<file path="config.mk">
export PLATFORM = asap7
export DESIGN_NAME = status_shift_sequencer_flat
export DESIGN_NICKNAME = d
export VERILOG_FILES = /design/src/rtl/status_shift_sequencer_if.sv /design/src/rtl/status_shift_sequencer.sv /design/src/flat_wrapper.sv
export SDC_FILE = /design/constraint.sdc
export NUM_CORES = 1
export LEC_CHECK = 0
export BUFFER_PORTS_ARGS = -buffer_cell BUFx2_ASAP7_75t_R
export CAP_MARGIN = 10
export CORE_MARGIN = 1
export CORE_UTILIZATION = 58
export CORNER = TC
export CTS_CLUSTER_DIAMETER = 40
export DETAILED_ROUTE_END_ITERATION = 12
export GPL_ROUTABILITY_DRIVEN = 0
export HOLD_SLACK_MARGIN = 10.0
export PLACE_DENSITY = 0.86
export SLEW_MARGIN = 40
export SYNTH_ARGS = -nofsm -noshare
export SYNTH_HDL_FRONTEND = slang
export SYNTH_SLANG_ARGS = --single-unit
</file>
<file path="constraint.sdc">
# times in ps, capacitances in fF
create_clock -name clk -period 765 [get_ports clk]
set_input_delay 38.25 -clock clk [delete_from_list [all_inputs] [get_ports clk]]
set_output_delay 38.25 -clock clk [all_outputs]
set_load 3 [all_outputs]
</file>
<file path="src/rtl/status_shift_sequencer_if.sv">
// Request/response bundle between the microinstruction decoder and the
// Am2904 shift sequencer. The decoder side is the master; the sequencer
// drives the status-unit controls and the completion handshake.
interface status_shift_sequencer_if #(
   parameter int CNT_W = 6
);
   // request side
   logic             start;
   logic [CNT_W-1:0] count;
   logic [4:0]       shift_code;
   logic [1:0]       cin_code;
   logic             stat_en;
   logic [5:0]       stat_code;
   logic             abort;
   // status-unit controls and completion
   logic [12:0]      I;
   logic             nSE;
   logic             nCEm;
   logic             nCEu;
   logic             busy;
   logic             done;
   logic             aborted;
   logic [CNT_W-1:0] steps_left;

   modport master (
      output start, count, shift_code, cin_code, stat_en, stat_code, abort,
      input  I, nSE, nCEm, nCEu, busy, done, aborted, steps_left
   );

   modport slave (
      input  start, count, shift_code, cin_code, stat_en, stat_code, abort,
      output I, nSE, nCEm, nCEu, busy, done, aborted, steps_left
   );
endinterface

</file>
<file path="src/rtl/status_shift_sequencer.sv">
// Multi-cycle shift controller for the Am2904 status and shift unit.
// Accepts one request of 0..2^CNT_W-1 single-bit shift steps, issues one
// step per cycle, optionally closes with a machine-status load, then pulses
// done. Every output is a flop loaded from the next-state decode, so inputs
// never reach outputs combinationally.
// Optional feature macro: SHIFT_OVR_ACCUM_EN -- each shift step also loads
// uSR with overflow retain (nCEu=0, I[5:0]=6'o06) so overflow accumulates.
module status_shift_sequencer #(
   parameter int CNT_W = 6
) (
   input logic                    clk,
   input logic                    nRESET,
   status_shift_sequencer_if.slave bus
);

`ifdef SHIFT_OVR_ACCUM_EN
   localparam logic [5:0] SHIFT_LO   = 6'o06;  // uSR load, overflow retain
   localparam logic       SHIFT_NCEU = 1'b0;
`else
   localparam logic [5:0] SHIFT_LO   = 6'o00;
   localparam logic       SHIFT_NCEU = 1'b1;
`endif

   typedef enum logic [1:0] {IDLE, SHIFT, STATUS, DONE} state_t;

   state_t           state_q, state_d;
   logic [CNT_W-1:0] steps_left_q, steps_left_d;
   logic [4:0]       shift_code_q, shift_code_d;
   logic [1:0]       cin_code_q, cin_code_d;
   logic             stat_en_q, stat_en_d;
   logic [5:0]       stat_code_q, stat_code_d;
   logic             aborted_q, aborted_d;
   logic [12:0]      i_q, i_d;
   logic             nse_q, nse_d;
   logic             ncem_q, ncem_d;
   logic             nceu_q, nceu_d;
   logic             busy_q, busy_d;
   logic             done_q, done_d;

   // Next state, request latching and step counting.
   always_comb begin
      state_d      = state_q;
      steps_left_d = steps_left_q;
      shift_code_d = shift_code_q;
      cin_code_d   = cin_code_q;
      stat_en_d    = stat_en_q;
      stat_code_d  = stat_code_q;
      aborted_d    = aborted_q;
      case (state_q)
         IDLE: begin
            if (bus.start) begin
               shift_code_d = bus.shift_code;
               cin_code_d   = bus.cin_code;
               stat_en_d    = bus.stat_en;
               stat_code_d  = bus.stat_code;
               steps_left_d = bus.count;
               aborted_d    = 1'b0;
               if (bus.count != '0)  state_d = SHIFT;
               else if (bus.stat_en) state_d = STATUS;
               else                  state_d = DONE;
            end
         end
         SHIFT: begin
            // An aborted step is not counted, so steps_left keeps its value.
            if (bus.abort) begin
               aborted_d = 1'b1;
               state_d   = DONE;
            end else begin
               steps_left_d = steps_left_q - 1'b1;
               if (steps_left_q == CNT_W'(1))
                  state_d = stat_en_q ? STATUS : DONE;
            end
         end
         STATUS:  state_d = DONE;
         DONE:    state_d = IDLE;
         default: state_d = IDLE;
      endcase
   end

   // Control outputs decoded from the state being entered, then registered.
   always_comb begin
      i_d    = '0;
      nse_d  = 1'b1;
      ncem_d = 1'b1;
      nceu_d = 1'b1;
      busy_d = 1'b0;
      done_d = 1'b0;
      case (state_d)
         SHIFT: begin
            i_d    = {cin_code_d, shift_code_d, SHIFT_LO};
            nse_d  = 1'b0;
            nceu_d = SHIFT_NCEU;
            busy_d = 1'b1;
         end
         STATUS: begin
            i_d    = {7'b0, stat_code_d};
            ncem_d = 1'b0;
            busy_d = 1'b1;
         end
         DONE: begin
            done_d = 1'b1;
            busy_d = 1'b1;
         end
         default: ;
      endcase
   end

   // State, latched request and registered outputs; synchronous reset.
   always_ff @(posedge clk) begin
      if (!nRESET) begin
         state_q      <= IDLE;
         steps_left_q <= '0;
         shift_code_q <= '0;
         cin_code_q   <= '0;
         stat_en_q    <= 1'b0;
         stat_code_q  <= '0;
         aborted_q    <= 1'b0;
         i_q          <= '0;
         nse_q        <= 1'b1;
         ncem_q       <= 1'b1;
         nceu_q       <= 1'b1;
         busy_q       <= 1'b0;
         done_q       <= 1'b0;
      end else begin
         state_q      <= state_d;
         steps_left_q <= steps_left_d;
         shift_code_q <= shift_code_d;
         cin_code_q   <= cin_code_d;
         stat_en_q    <= stat_en_d;
         stat_code_q  <= stat_code_d;
         aborted_q    <= aborted_d;
         i_q          <= i_d;
         nse_q        <= nse_d;
         ncem_q       <= ncem_d;
         nceu_q       <= nceu_d;
         busy_q       <= busy_d;
         done_q       <= done_d;
      end
   end

   assign bus.I          = i_q;
   assign bus.nSE        = nse_q;
   assign bus.nCEm       = ncem_q;
   assign bus.nCEu       = nceu_q;
   assign bus.busy       = busy_q;
   assign bus.done       = done_q;
   assign bus.aborted    = aborted_q;
   assign bus.steps_left = steps_left_q;

endmodule
</file>
<file path="src/flat_wrapper.sv">
// flat-port wrapper written by rule: the top's interface ports become plain ports
module status_shift_sequencer_flat 
#(
   parameter int CNT_W = 6
)
  (clk, nRESET, bus_start, bus_count, bus_shift_code, bus_cin_code, bus_stat_en, bus_stat_code, bus_abort, bus_I, bus_nSE, bus_nCEm, bus_nCEu, bus_busy, bus_done, bus_aborted, bus_steps_left);
  status_shift_sequencer_if #(.CNT_W(CNT_W)) bus_i ();
  input logic clk;
  input logic nRESET;
  input wire logic [$bits(bus_i.start)-1:0] bus_start;
  input wire logic [$bits(bus_i.count)-1:0] bus_count;
  input wire logic [$bits(bus_i.shift_code)-1:0] bus_shift_code;
  input wire logic [$bits(bus_i.cin_code)-1:0] bus_cin_code;
  input wire logic [$bits(bus_i.stat_en)-1:0] bus_stat_en;
  input wire logic [$bits(bus_i.stat_code)-1:0] bus_stat_code;
  input wire logic [$bits(bus_i.abort)-1:0] bus_abort;
  output wire logic [$bits(bus_i.I)-1:0] bus_I;
  output wire logic [$bits(bus_i.nSE)-1:0] bus_nSE;
  output wire logic [$bits(bus_i.nCEm)-1:0] bus_nCEm;
  output wire logic [$bits(bus_i.nCEu)-1:0] bus_nCEu;
  output wire logic [$bits(bus_i.busy)-1:0] bus_busy;
  output wire logic [$bits(bus_i.done)-1:0] bus_done;
  output wire logic [$bits(bus_i.aborted)-1:0] bus_aborted;
  output wire logic [$bits(bus_i.steps_left)-1:0] bus_steps_left;
  assign bus_i.start = bus_start;
  assign bus_i.count = bus_count;
  assign bus_i.shift_code = bus_shift_code;
  assign bus_i.cin_code = bus_cin_code;
  assign bus_i.stat_en = bus_stat_en;
  assign bus_i.stat_code = bus_stat_code;
  assign bus_i.abort = bus_abort;
  assign bus_I = bus_i.I;
  assign bus_nSE = bus_i.nSE;
  assign bus_nCEm = bus_i.nCEm;
  assign bus_nCEu = bus_i.nCEu;
  assign bus_busy = bus_i.busy;
  assign bus_done = bus_i.done;
  assign bus_aborted = bus_i.aborted;
  assign bus_steps_left = bus_i.steps_left;
  status_shift_sequencer #(.CNT_W(CNT_W)) u_core (.clk(clk), .nRESET(nRESET), .bus(bus_i));
endmodule
</file>
# Word-level counts from Yosys, hierarchy flattened
# Cells that the tools add are included.
# totals
register_bits	40
input_bits	24
output_inout_bits	25
word_cells	54
# op_classes
addsub	1
n_eq_ne	10
muxes	24
n_reduce_logical	7
# op_table
cell	n
13-bit case mux with 2 select lines	1
6-bit 2-to-1 mux	4
2-bit 2-to-1 mux	6
6-bit case mux with 2 select lines	1
5-bit 2-to-1 mux	2
2-bit equality test (second input constant)	4
1-bit 2-to-1 mux	8
2-bit case mux with 4 select lines	1
6-bit by 1-bit equality test with 1-bit output (second input constant)	1
2-bit inequality test (second input constant)	3
3-bit AND reduction	2
6-bit nonzero test	1
6-bit by 1-bit subtractor with 6-bit output (second input constant)	1
2-bit by 1-bit equality test with 1-bit output (second input constant)	2
3-bit OR reduction	1
2-bit zero test	1
1-bit case mux with 2 select lines	1
2-bit AND reduction	1
2-bit nonzero test	1

# Longest topological paths before layout
# Gate-level depths: netlist of run 1.
# depth
ltp_word	7
ltp_mapped	7
ltp_nobuf	5

# Worst setup path after synthesis of run 1
# Ideal clock, no wire load.
# synth_path
path_type	reg-to-reg
startpoint	reg u_core.state_q[0]
endpoint	reg u_core.i_q[5], in the netlist u_core.bus.I[5]
setup_time_ps	20.2
arrival_time_ps	245.3
path_slack_ps	499.5
path_stages_with_launch	8
synth_period_minus_slack_ps	265.5
path_cell_list	DFFHQNx1 INVx4 OR3x2 BUFx6f NAND2x1 OA211x2 BUFx6f AND3x2
# synth_between
elab_chain_len	5
elab_cells_between_ends	12
classes_between	eq/ne (5); mux (6); reduce/logical (1)
# synth_lines
item	line_no	source
start: declaration	status_shift_sequencer.sv:26	state_t state_q, state_d;
start signal: assignment	status_shift_sequencer.sv:125	state_q <= state_d;
2-bit 2-to-1 mux	status_shift_sequencer.sv:70	if (steps_left_q == CNT_W'(1))
2-bit 2-to-1 mux	status_shift_sequencer.sv:65	if (bus.abort) begin
2-bit case mux with 4 select lines	status_shift_sequencer.sv:49	case (state_q)
2-bit equality test / 2-bit by 1-bit equality test with 1-bit output (equally long branches)	status_shift_sequencer.sv:88	case (state_d)
13-bit case mux with 2 select lines *	status_shift_sequencer.sv:88	
end signal: assignment	status_shift_sequencer.sv:132	i_q <= i_d;
end: declaration	status_shift_sequencer.sv:33	logic [12:0] i_q, i_d;
# Mark *: on every way between the ends. The rest lies on a longest branch, timed or not.
# A chain may end at the register's enable or synchronous reset.

# Final worst setup path of run 1
# layout_path
startpoint	reg u_core.state_q[1]
endpoint	reg u_core.i_q[5], in the netlist u_core.bus.I[5]
# Same word-level chain as after synthesis.

==> results of run 1 <==
[cell type report]
cell class,instances,share of cell area
Timing Repair Buffer,47,0.117
Tap cell,48,0.0478
Multi-Input combinational cell,104,0.365
Inverter,31,0.0483
Sequential cell,40,0.398
Clock buffer,7,0.0219
Tie cell,1,0.00149
[flip-flops by register name (all words and copies together), names as in the netlist]
| name | flops |
|---|---|
| u_core.shift_code_q | 5 |
| u_core.bus.nCEm | 1 |
| u_core.stat_en_q | 1 |
| u_core.bus.busy | 1 |
| u_core.stat_code_q | 6 |
| u_core.bus.aborted | 1 |
| u_core.cin_code_q | 2 |
| u_core.bus.done | 1 |
| u_core.bus.steps_left | 6 |
| u_core.bus.I | 13 |
| u_core.state_q | 2 |
| u_core.bus.nSE | 1 |
[cells by family after synthesis]
kind of cell           share of synthesized area
other                                    0.00168
flip-flops                                 0.447
buffers and inverters                      0.141
AO/OA/AOI/OAI                              0.195
AND/OR/NAND/NOR                            0.215
[placed cells by master (no fill, tap or decap), types with 2 or more instances in the layout]
| master | Yosys | routed |
|---|---|---|
| OA21x2 | 11 | 11 |
| OR4x1 | 2 | 2 |
| AND5x1 | 3 | 3 |
| OR3x1 | 4 | 4 |
| AND2x2 | 14 | 14 |
| OAI21x1 | 2 | 2 |
| BUFx2 | 14 | 53 |
| OA211x2 | 15 | 15 |
| AND3x2 | 5 | 5 |
| DFFHQNx1 | 40 | 40 |
| NAND2x1 | 17 | 17 |
| AOI21x1 | 6 | 6 |
| AND3x1 | 8 | 8 |
| AO21x1 | 7 | 7 |
| INVx1 | 29 | 29 |
[per-layer routing]
metal	global-route usage	up-vias
M7	0	-
M6	0	0
M5	0.0260	0
M4	0.0308	25
M3	0.125	109
M2	0.154	881
M1	-	703
[stage by stage]
step	setup WS (ps)	total power, uW	hold WS (ps)	area [um2]	utilization
finish	427	157	15.8	29.3	0.680
global route	417	162	10.2	29.3	0.680
CTS	428	157	14.9	29.3	0.680
detailed placement	431	128	75.9	28.6	0.665
global placement	436	128	75.8	28.6	0.665
floorplan	500	125	57.7	26.1	-
[worst reg2reg max path, delay by kind of cell, from the launching register on]
| kind | cells | stage delay (ps) |
|---|---|---|
| AND/OR/NAND/NOR | 4 | 200 |
| flip-flops | 1 | 89 |
| buffers and inverters | 1 | 38 |
[power groups by stage]
stage	Combinational, uW	Sequential, uW	Clock [uW]
after CTS	47.0	78.8	31.7
final	46.7	78.9	31.4
after detailed placement	46.8	81.6	0
after global placement	46.4	81.5	0
after global routing	49.0	79.3	33.6
after floorplan	44.8	80.5	0
[final timing paths]
| path | startpoint | to | slack [ps] |
|---|---|---|---|
| max | u_core.state_q[1] | u_core.bus.I[5] | 427 |
| max reg2reg | u_core.state_q[1] | u_core.bus.I[5] | 427 |
| min | bus_shift_code[1] | u_core.shift_code_q[1] | 16 |
| min reg2reg | u_core.shift_code_q[3] | u_core.shift_code_q[3] | 79 |
==> results.cfg, run 1 <==
[outcome]
status = finished, final reports clean

[detailed_routing]
vias = 1718
drcViolationCount = 0
routedWlPerCell_um = 1.47
first_pass_iters = 2
drt_first_iter_violations = 36
route.m3.wl_um = 183
wl_um = 408
dr.max_layer_used = M5
wl_m2_um = 159
antenna_left = 0
dr_wl_m4_um = 45
viasPerCell = 6.18

[clock_tree]
cts_tree = built
h-tree-depth = 2
clock-root-buffer = BUFx2
cts_resized = 0
cts_setup_buffers = 0
cts_buffers = 5
clockBufferDepth = 2
cts_hold_buffers = 0
clk_pin_slew_ps = 33
clkSinkCount = 40
clk_latency_ps = 51

[synthesis]
yosys.cell_types.count = 30
synth.ff_latch_count = 40
ys.flop_type = DFFHQNx1
yosys.area.top_type = DFFHQNx1
yosysMostFrequentCell = DFFHQNx1
synthCells = 199
ys_top_cells_by_area = DFFHQNx1 (45%), OA211x2 (6.7%), NAND2x1 (5.7%), INVx1 (4.9%), AND2x2 (4.7%)
synth.avg_cell_area_um2 = 0.131
syn-num-nets = 223
synth_top_area_share = 0.447
synth_area_um2 = 26.1
ys_top_cells_by_count = DFFHQNx1 (40), INVx1 (29), NAND2x1 (17)
ys_async_sr_fraction = 0
yosysWarnings = 1
ys_seq_area_frac = 0.447

[setup_path]
crit_chain = INVx1 -> OR3x2 -> OR2x6 -> NAND2x2 -> AND3x2
crit_buf_inv = 1
cpLargestDelayFamily = simple AND/OR/NAND/NOR gates
slowest_delay_ps = 89
worst-path-max-fanout = 31
start_kind = register
r2r_cells = 5
cp.depth = 5
cp_slowest_cell = DFFHQNx1
worstSetupPathType = reg -> reg
endpoint_kind = register
critPathRequiredTime_ps = 805
worst_ep_arrival_time_ps = 377

[hold_path]
min-delay-path-class = in -> reg
min_delay_path_depth = 2

[finish]
fill_cells = 241
fin_cells = 278
layout.nets = 254
syn_to_final_growth_pct = 12.2
regArea_um2 = 11.7
drive_above_1_share = 0.457
multi_input_area_um2 = 10.7
antenna_cells = 0

[sta]
fin_crit_sh = 0.441
max_slew.worst_pin.slew_ps = 127
finalCriticalPeriod_ps = 338
skew_ps = 4.80
tns_ps = 0
drv_slew = 0
finalSetupViolations = 0
fmax_ghz = 2.96
rsz0062_at_grt = false
slew_headroom = 0.603
hold_violations = 0

[power_and_ir_drop]
ir_drop_v = 0.00118
switching_share = 0.308
p_comb_frac = 0.298
p_int_uw = 109
p_leak_uw = 0.0248
clock_power_share = 0.200
power.switching_uw = 48.4
cellPowerDensity_nw_per_um2 = 5360
seq_power_share = 0.502

[grt]
grt_overflow = 0
track_usage = 0.0685
grt_max_degree = 32
grt_pass1_vias = 1581
grt_pass1_wl_um = 678

[floorplan]
initial_core_util = 0.606
coreArea_um2 = 43.0
dieArea_um2 = 75.8
rows = 24
io_pins = 49
die_w_um = 8.71
die_y_um = 8.71

[placed_design]
placement.io_buffers = 47
dpl.cell_count = 271
dp_hpwl_um = 308

[flow_run]
cap_violations = 0
Note: power is estimated with default switching activity, not from simulation.
==> inputs of run 2 (changes only) <==
- CORE_UTILIZATION: 58 -> 54
- PLACE_DENSITY: 0.86 -> 0.81
- clock period: 765 -> 352 ps (I/O delays scaled with it)
==> results.cfg, run 2 (synthesized netlist as in run 1, its figures left out) <==
[outcome]
status = finished, final reports clean

[setup_path]
cpLargestDelayFamily = simple AND/OR/NAND/NOR gates
reg2reg_to = u_core.bus.I[10]
cp.depth = 6
worst-path-max-fanout = 20
endpoint_kind = register
crit_buf_inv = 2
r2r_cells = 6
cp_slowest_cell = DFFHQNx1
timing.rr.start = u_core.state_q[0]
critPathRequiredTime_ps = 393
reg2reg_slack_ps = 50
worstSetupPathType = reg -> reg
slowest_delay_ps = 83
crit_chain = INVx4 -> OR3x2 -> BUFx3 -> NAND2x1 -> OA211x2 -> AND2x2
worst_ep_arrival_time_ps = 343
start_kind = register

[flow_run]
cap_violations = 0

[finish]
syn_to_final_growth_pct = 21.8
final_cell_area_um2 = 31.8
final_common_cell = BUFx2
fill_cells = 237
drive_above_1_share = 0.525
largest_reg_flops = 13
utilization = 0.681
layout_common_cells = BUFx2 (84), DFFHQNx1 (40), INVx1 (29)
layout.nets = 287
antenna_cells = 0

[sta]
layout_setup_ws_ps = 49.9
finalSetupViolations = 0
max_slew.worst_pin.slew_ps = 85.1
fmax_ghz = 3.31
tns_ps = 0
hold_violations = 0
slew_headroom = 0.734
skew_ps = 4.20
rsz0062_at_grt = false
fin_crit_sh = 0.858
finalCriticalPeriod_ps = 302
drv_slew = 0

[placed_design]
pre_cts_ws_ps = 54.0
dp_hpwl_um = 309
dpl_cell_area_um2 = 28.9
placement.io_buffers = 47

[power_and_ir_drop]
power_uw = 350
p_leak_uw = 0.0272
ir_drop_v = 0.00251
cellPowerDensity_nw_per_um2 = 11000

[clock_tree]
cts_buffers = 5
clk_latency_ps = 52
cts_tree = built
h-tree-depth = 2
clockBufferDepth = 2
cts_resized = 0
cts_setup_buffers = 0
clock-root-buffer = BUFx2
clkSinkCount = 40
clk_pin_slew_ps = 33

[floorplan]
rows = 25
die_w_um = 8.95
die_y_um = 8.95
io_pins = 49
coreArea_um2 = 46.7
initial_core_util = 0.559
dieArea_um2 = 80.1

[grt]
track_usage = 0.0710
grt_pass1_wl_um = 726
grt_overflow = 0
grt_pass1_vias = 1716
grt_max_degree = 24

[hold_path]
min_delay_path_depth = 4
min-delay-path-class = in -> reg
hold_start = bus_start
hold_end = u_core.bus.busy

[detailed_routing]
wl_um = 452
antenna_left = 0
vias = 1878
drcViolationCount = 0
routedWlPerCell_um = 1.44
viasPerCell = 6.00
drt_first_iter_violations = 23
first_pass_iters = 2
run 2: cell types whose count changed in the layout (fill, tap and decap cells not counted), sizes merged:
| cell | delta |
|---|---|
| BUF | +33 |
run 2: worst register-to-register path, stage by stage, from the launching register on:
cell,delay [ps]
DFFHQNx1,83
INVx4,23
OR3x2,69
BUFx3,48
NAND2x1,18
OA211x2,29
AND2x2,21
run 2: stage by stage:
step           hold slack (ps)  std cells
6_report                  12.6        313
5_1_grt                   10.2        313
4_1_cts                   10.0        303
3_5_place_dp              55.0        275
3_3_place_gp              54.8        275
2_1_floorplan             37.0        199
run 2: final cells by class:
cell class | instances | area [um2] | area share
tie cells | 1 | 0.0437 | 0.00138
clock buffers | 7 | 0.642 | 0.0202
flip-flops and latches | 40 | 11.7 | 0.367
multi-input cells | 104 | 10.7 | 0.336
inverters | 31 | 1.41 | 0.0445
repair buffers | 80 | 5.86 | 0.184
well taps | 50 | 1.46 | 0.0459
run 2: how the worst max path moves through the flow:
| stage | startpoint | endpoint | slack [ps] |
|---|---|---|---|
| after global placement | u_core.state_q[0] | u_core.bus.I[9] | 60 |
| after detailed placement | u_core.state_q[0] | u_core.bus.I[10] | 54 |
| after CTS | u_core.state_q[0] | u_core.bus.I[10] | 54 |
| final | u_core.state_q[0] | u_core.bus.I[10] | 50 |
| after global routing | u_core.state_q[0] | u_core.bus.I[10] | 43 |
| after floorplan | u_core.state_q[0] | u_core.bus.I[5] | 87 |
run 2: what timing repair did:
item                       in CTS  in global routing
hold buffers                   21                 10
setup endpoints to repair       0                  0
hold endpoints to repair       22                 10
run 2: routing by layer:
| metal | routed length [um] | GRT usage | up-vias |
|---|---|---|---|
| M3 | 209 | 0.132 | 117 |
| M5 | 24 | 0.0275 | 0 |
| M6 | 0 | 0 | 0 |
| M4 | 51 | 0.0336 | 32 |
| M1 | - | - | 769 |
| M2 | 168 | 0.156 | 960 |
| M7 | 0 | 0 | - |
run 2: where the power goes:
part / switching, uW / leakage [uW] / internal (uW)
Combinational: 57.0 / 0.0175 / 52.9
Clock: 40.4 / 0.000716 / 29.2
Sequential: 11.3 / 0.00895 / 159
==> inputs of run 3 (changes only) <==
- CELL_PAD_IN_SITES_DETAIL_PLACEMENT: default -> 0
- CELL_PAD_IN_SITES_GLOBAL_PLACEMENT: default -> 2
- CORE_UTILIZATION: 54 -> 34
- PLACE_DENSITY: 0.81 -> default
- PLACE_DENSITY_LB_ADDON: default -> 0.1
==> results.cfg, run 3 (synthesized netlist as in run 1, its figures left out) <==
[outcome]
status = finished, final reports clean

[sta]
finalSetupViolations = 0
fin_crit_sh = 0.869
hold_violations = 0
slew_headroom = 0.720
skew_ps = 4.82
rsz0062_at_grt = false
tns_ps = 0
drv_slew = 0
finalCriticalPeriod_ps = 306
max_slew.worst_pin.slew_ps = 89.7
hold_ws_ps = 14.3
fmax_ghz = 3.27
layout_setup_ws_ps = 46.2

[detailed_routing]
wl_um = 503
drcViolationCount = 0
drt_first_iter_violations = 47
vias = 1847
viasPerCell = 5.60
antenna_left = 0
first_pass_iters = 2
routedWlPerCell_um = 1.52

[setup_path]
worst-path-max-fanout = 17
critPathRequiredTime_ps = 394
worst_ep_arrival_time_ps = 348
worstSetupPathType = reg -> reg
start_kind = register
endpoint_kind = register

[clock_tree]
h-tree-depth = 2
clock-root-buffer = BUFx2
cts_buffers = 5
clk_latency_ps = 54
cts_setup_buffers = 0
clkSinkCount = 40
clk_pin_slew_ps = 38
clockBufferDepth = 2
cts_resized = 0
cts_tree = built

[finish]
fill_cells = 405
layout_common_cells = BUFx2 (86), DFFHQNx1 (40), INVx1 (29)
drive_above_1_share = 0.530
final_common_cell = BUFx2
layout.nets = 289
syn_to_final_growth_pct = 24.2
largest_reg_flops = 13
antenna_cells = 0

[grt]
grt_overflow = 0
grt_max_degree = 24
grt_pass1_vias = 1837
grt_pass1_wl_um = 828
track_usage = 0.0556

[floorplan]
coreArea_um2 = 75.1
initial_core_util = 0.347
rows = 32
die_w_um = 10.8
dieArea_um2 = 116
io_pins = 49
die_y_um = 10.8

[placed_design]
dp_hpwl_um = 364
pre_cts_ws_ps = 50.5
placement.io_buffers = 47

[power_and_ir_drop]
power_uw = 356
p_leak_uw = 0.0274
ir_drop_v = 0.00203
cellPowerDensity_nw_per_um2 = 11000

[flow_run]
cap_violations = 0

[hold_path]
min-delay-path-class = in -> reg
run 3: cell count changes in the layout (fill, tap and decap cells not counted), sizes merged:
cell,previous run,this run
BUF,87,89
INV,31,32
run 3: area by class of cell:
class / instances / area (um2) / area share
Clock buffer: 7 / 0.642 / 0.0198
Clock inverter: 1 / 0.0729 / 0.00225
Inverter: 31 / 1.41 / 0.0437
Multi-Input combinational cell: 104 / 10.7 / 0.330
Sequential cell: 40 / 11.7 / 0.360
Tap cell: 64 / 1.87 / 0.0576
Tie cell: 1 / 0.0437 / 0.00135
Timing Repair Buffer: 82 / 6.01 / 0.185
run 3: final timing paths:
kind	cells after the start	startpoint	endpoint	slack [ps]
min reg2reg	2	u_core.stat_code_q[5]	u_core.stat_code_q[5]	79
max	6	u_core.state_q[0]	u_core.bus.I[11]	46
min	3	nRESET	u_core.bus.nCEm	14
max reg2reg	6	u_core.state_q[0]	u_core.bus.I[11]	46
run 3: timing repair:
item | CTS | global route
setup endpoints to repair | 0 | 0
hold buffers | 32 | 1
endpoints found under the hold margin | 29 | 1
run 3: metrics by stage:
step	area, um2	instances	utilization
after CTS	32.3	329	0.430
after global routing	32.4	330	0.431
after floorplan	26.1	199	-
after global placement	29.3	289	0.390
after detailed placement	29.3	289	0.390
final	32.4	330	0.431
run 3: layer usage:
metal  GRT usage  vias up  wire [um]
M5        0.0168        0         17
M7             0        -          0
M4        0.0237       28         38
M6             0        0          0
M3         0.112       80        246
M2         0.119      965        201
M1             -      774          -
run 3: where the power goes:
group	internal (uW)	switching (uW)
logic	53.5	57.4
clock network	30.3	44.7
registers	159	11.6
run 3: worst max-delay path: stages, from the launching register on:
cell      delay, ps
DFFHQNx1         87
INVx4            23
OR3x2            65
BUFx3            47
NAND2x1          16
OA211x2          29
AND2x2           20
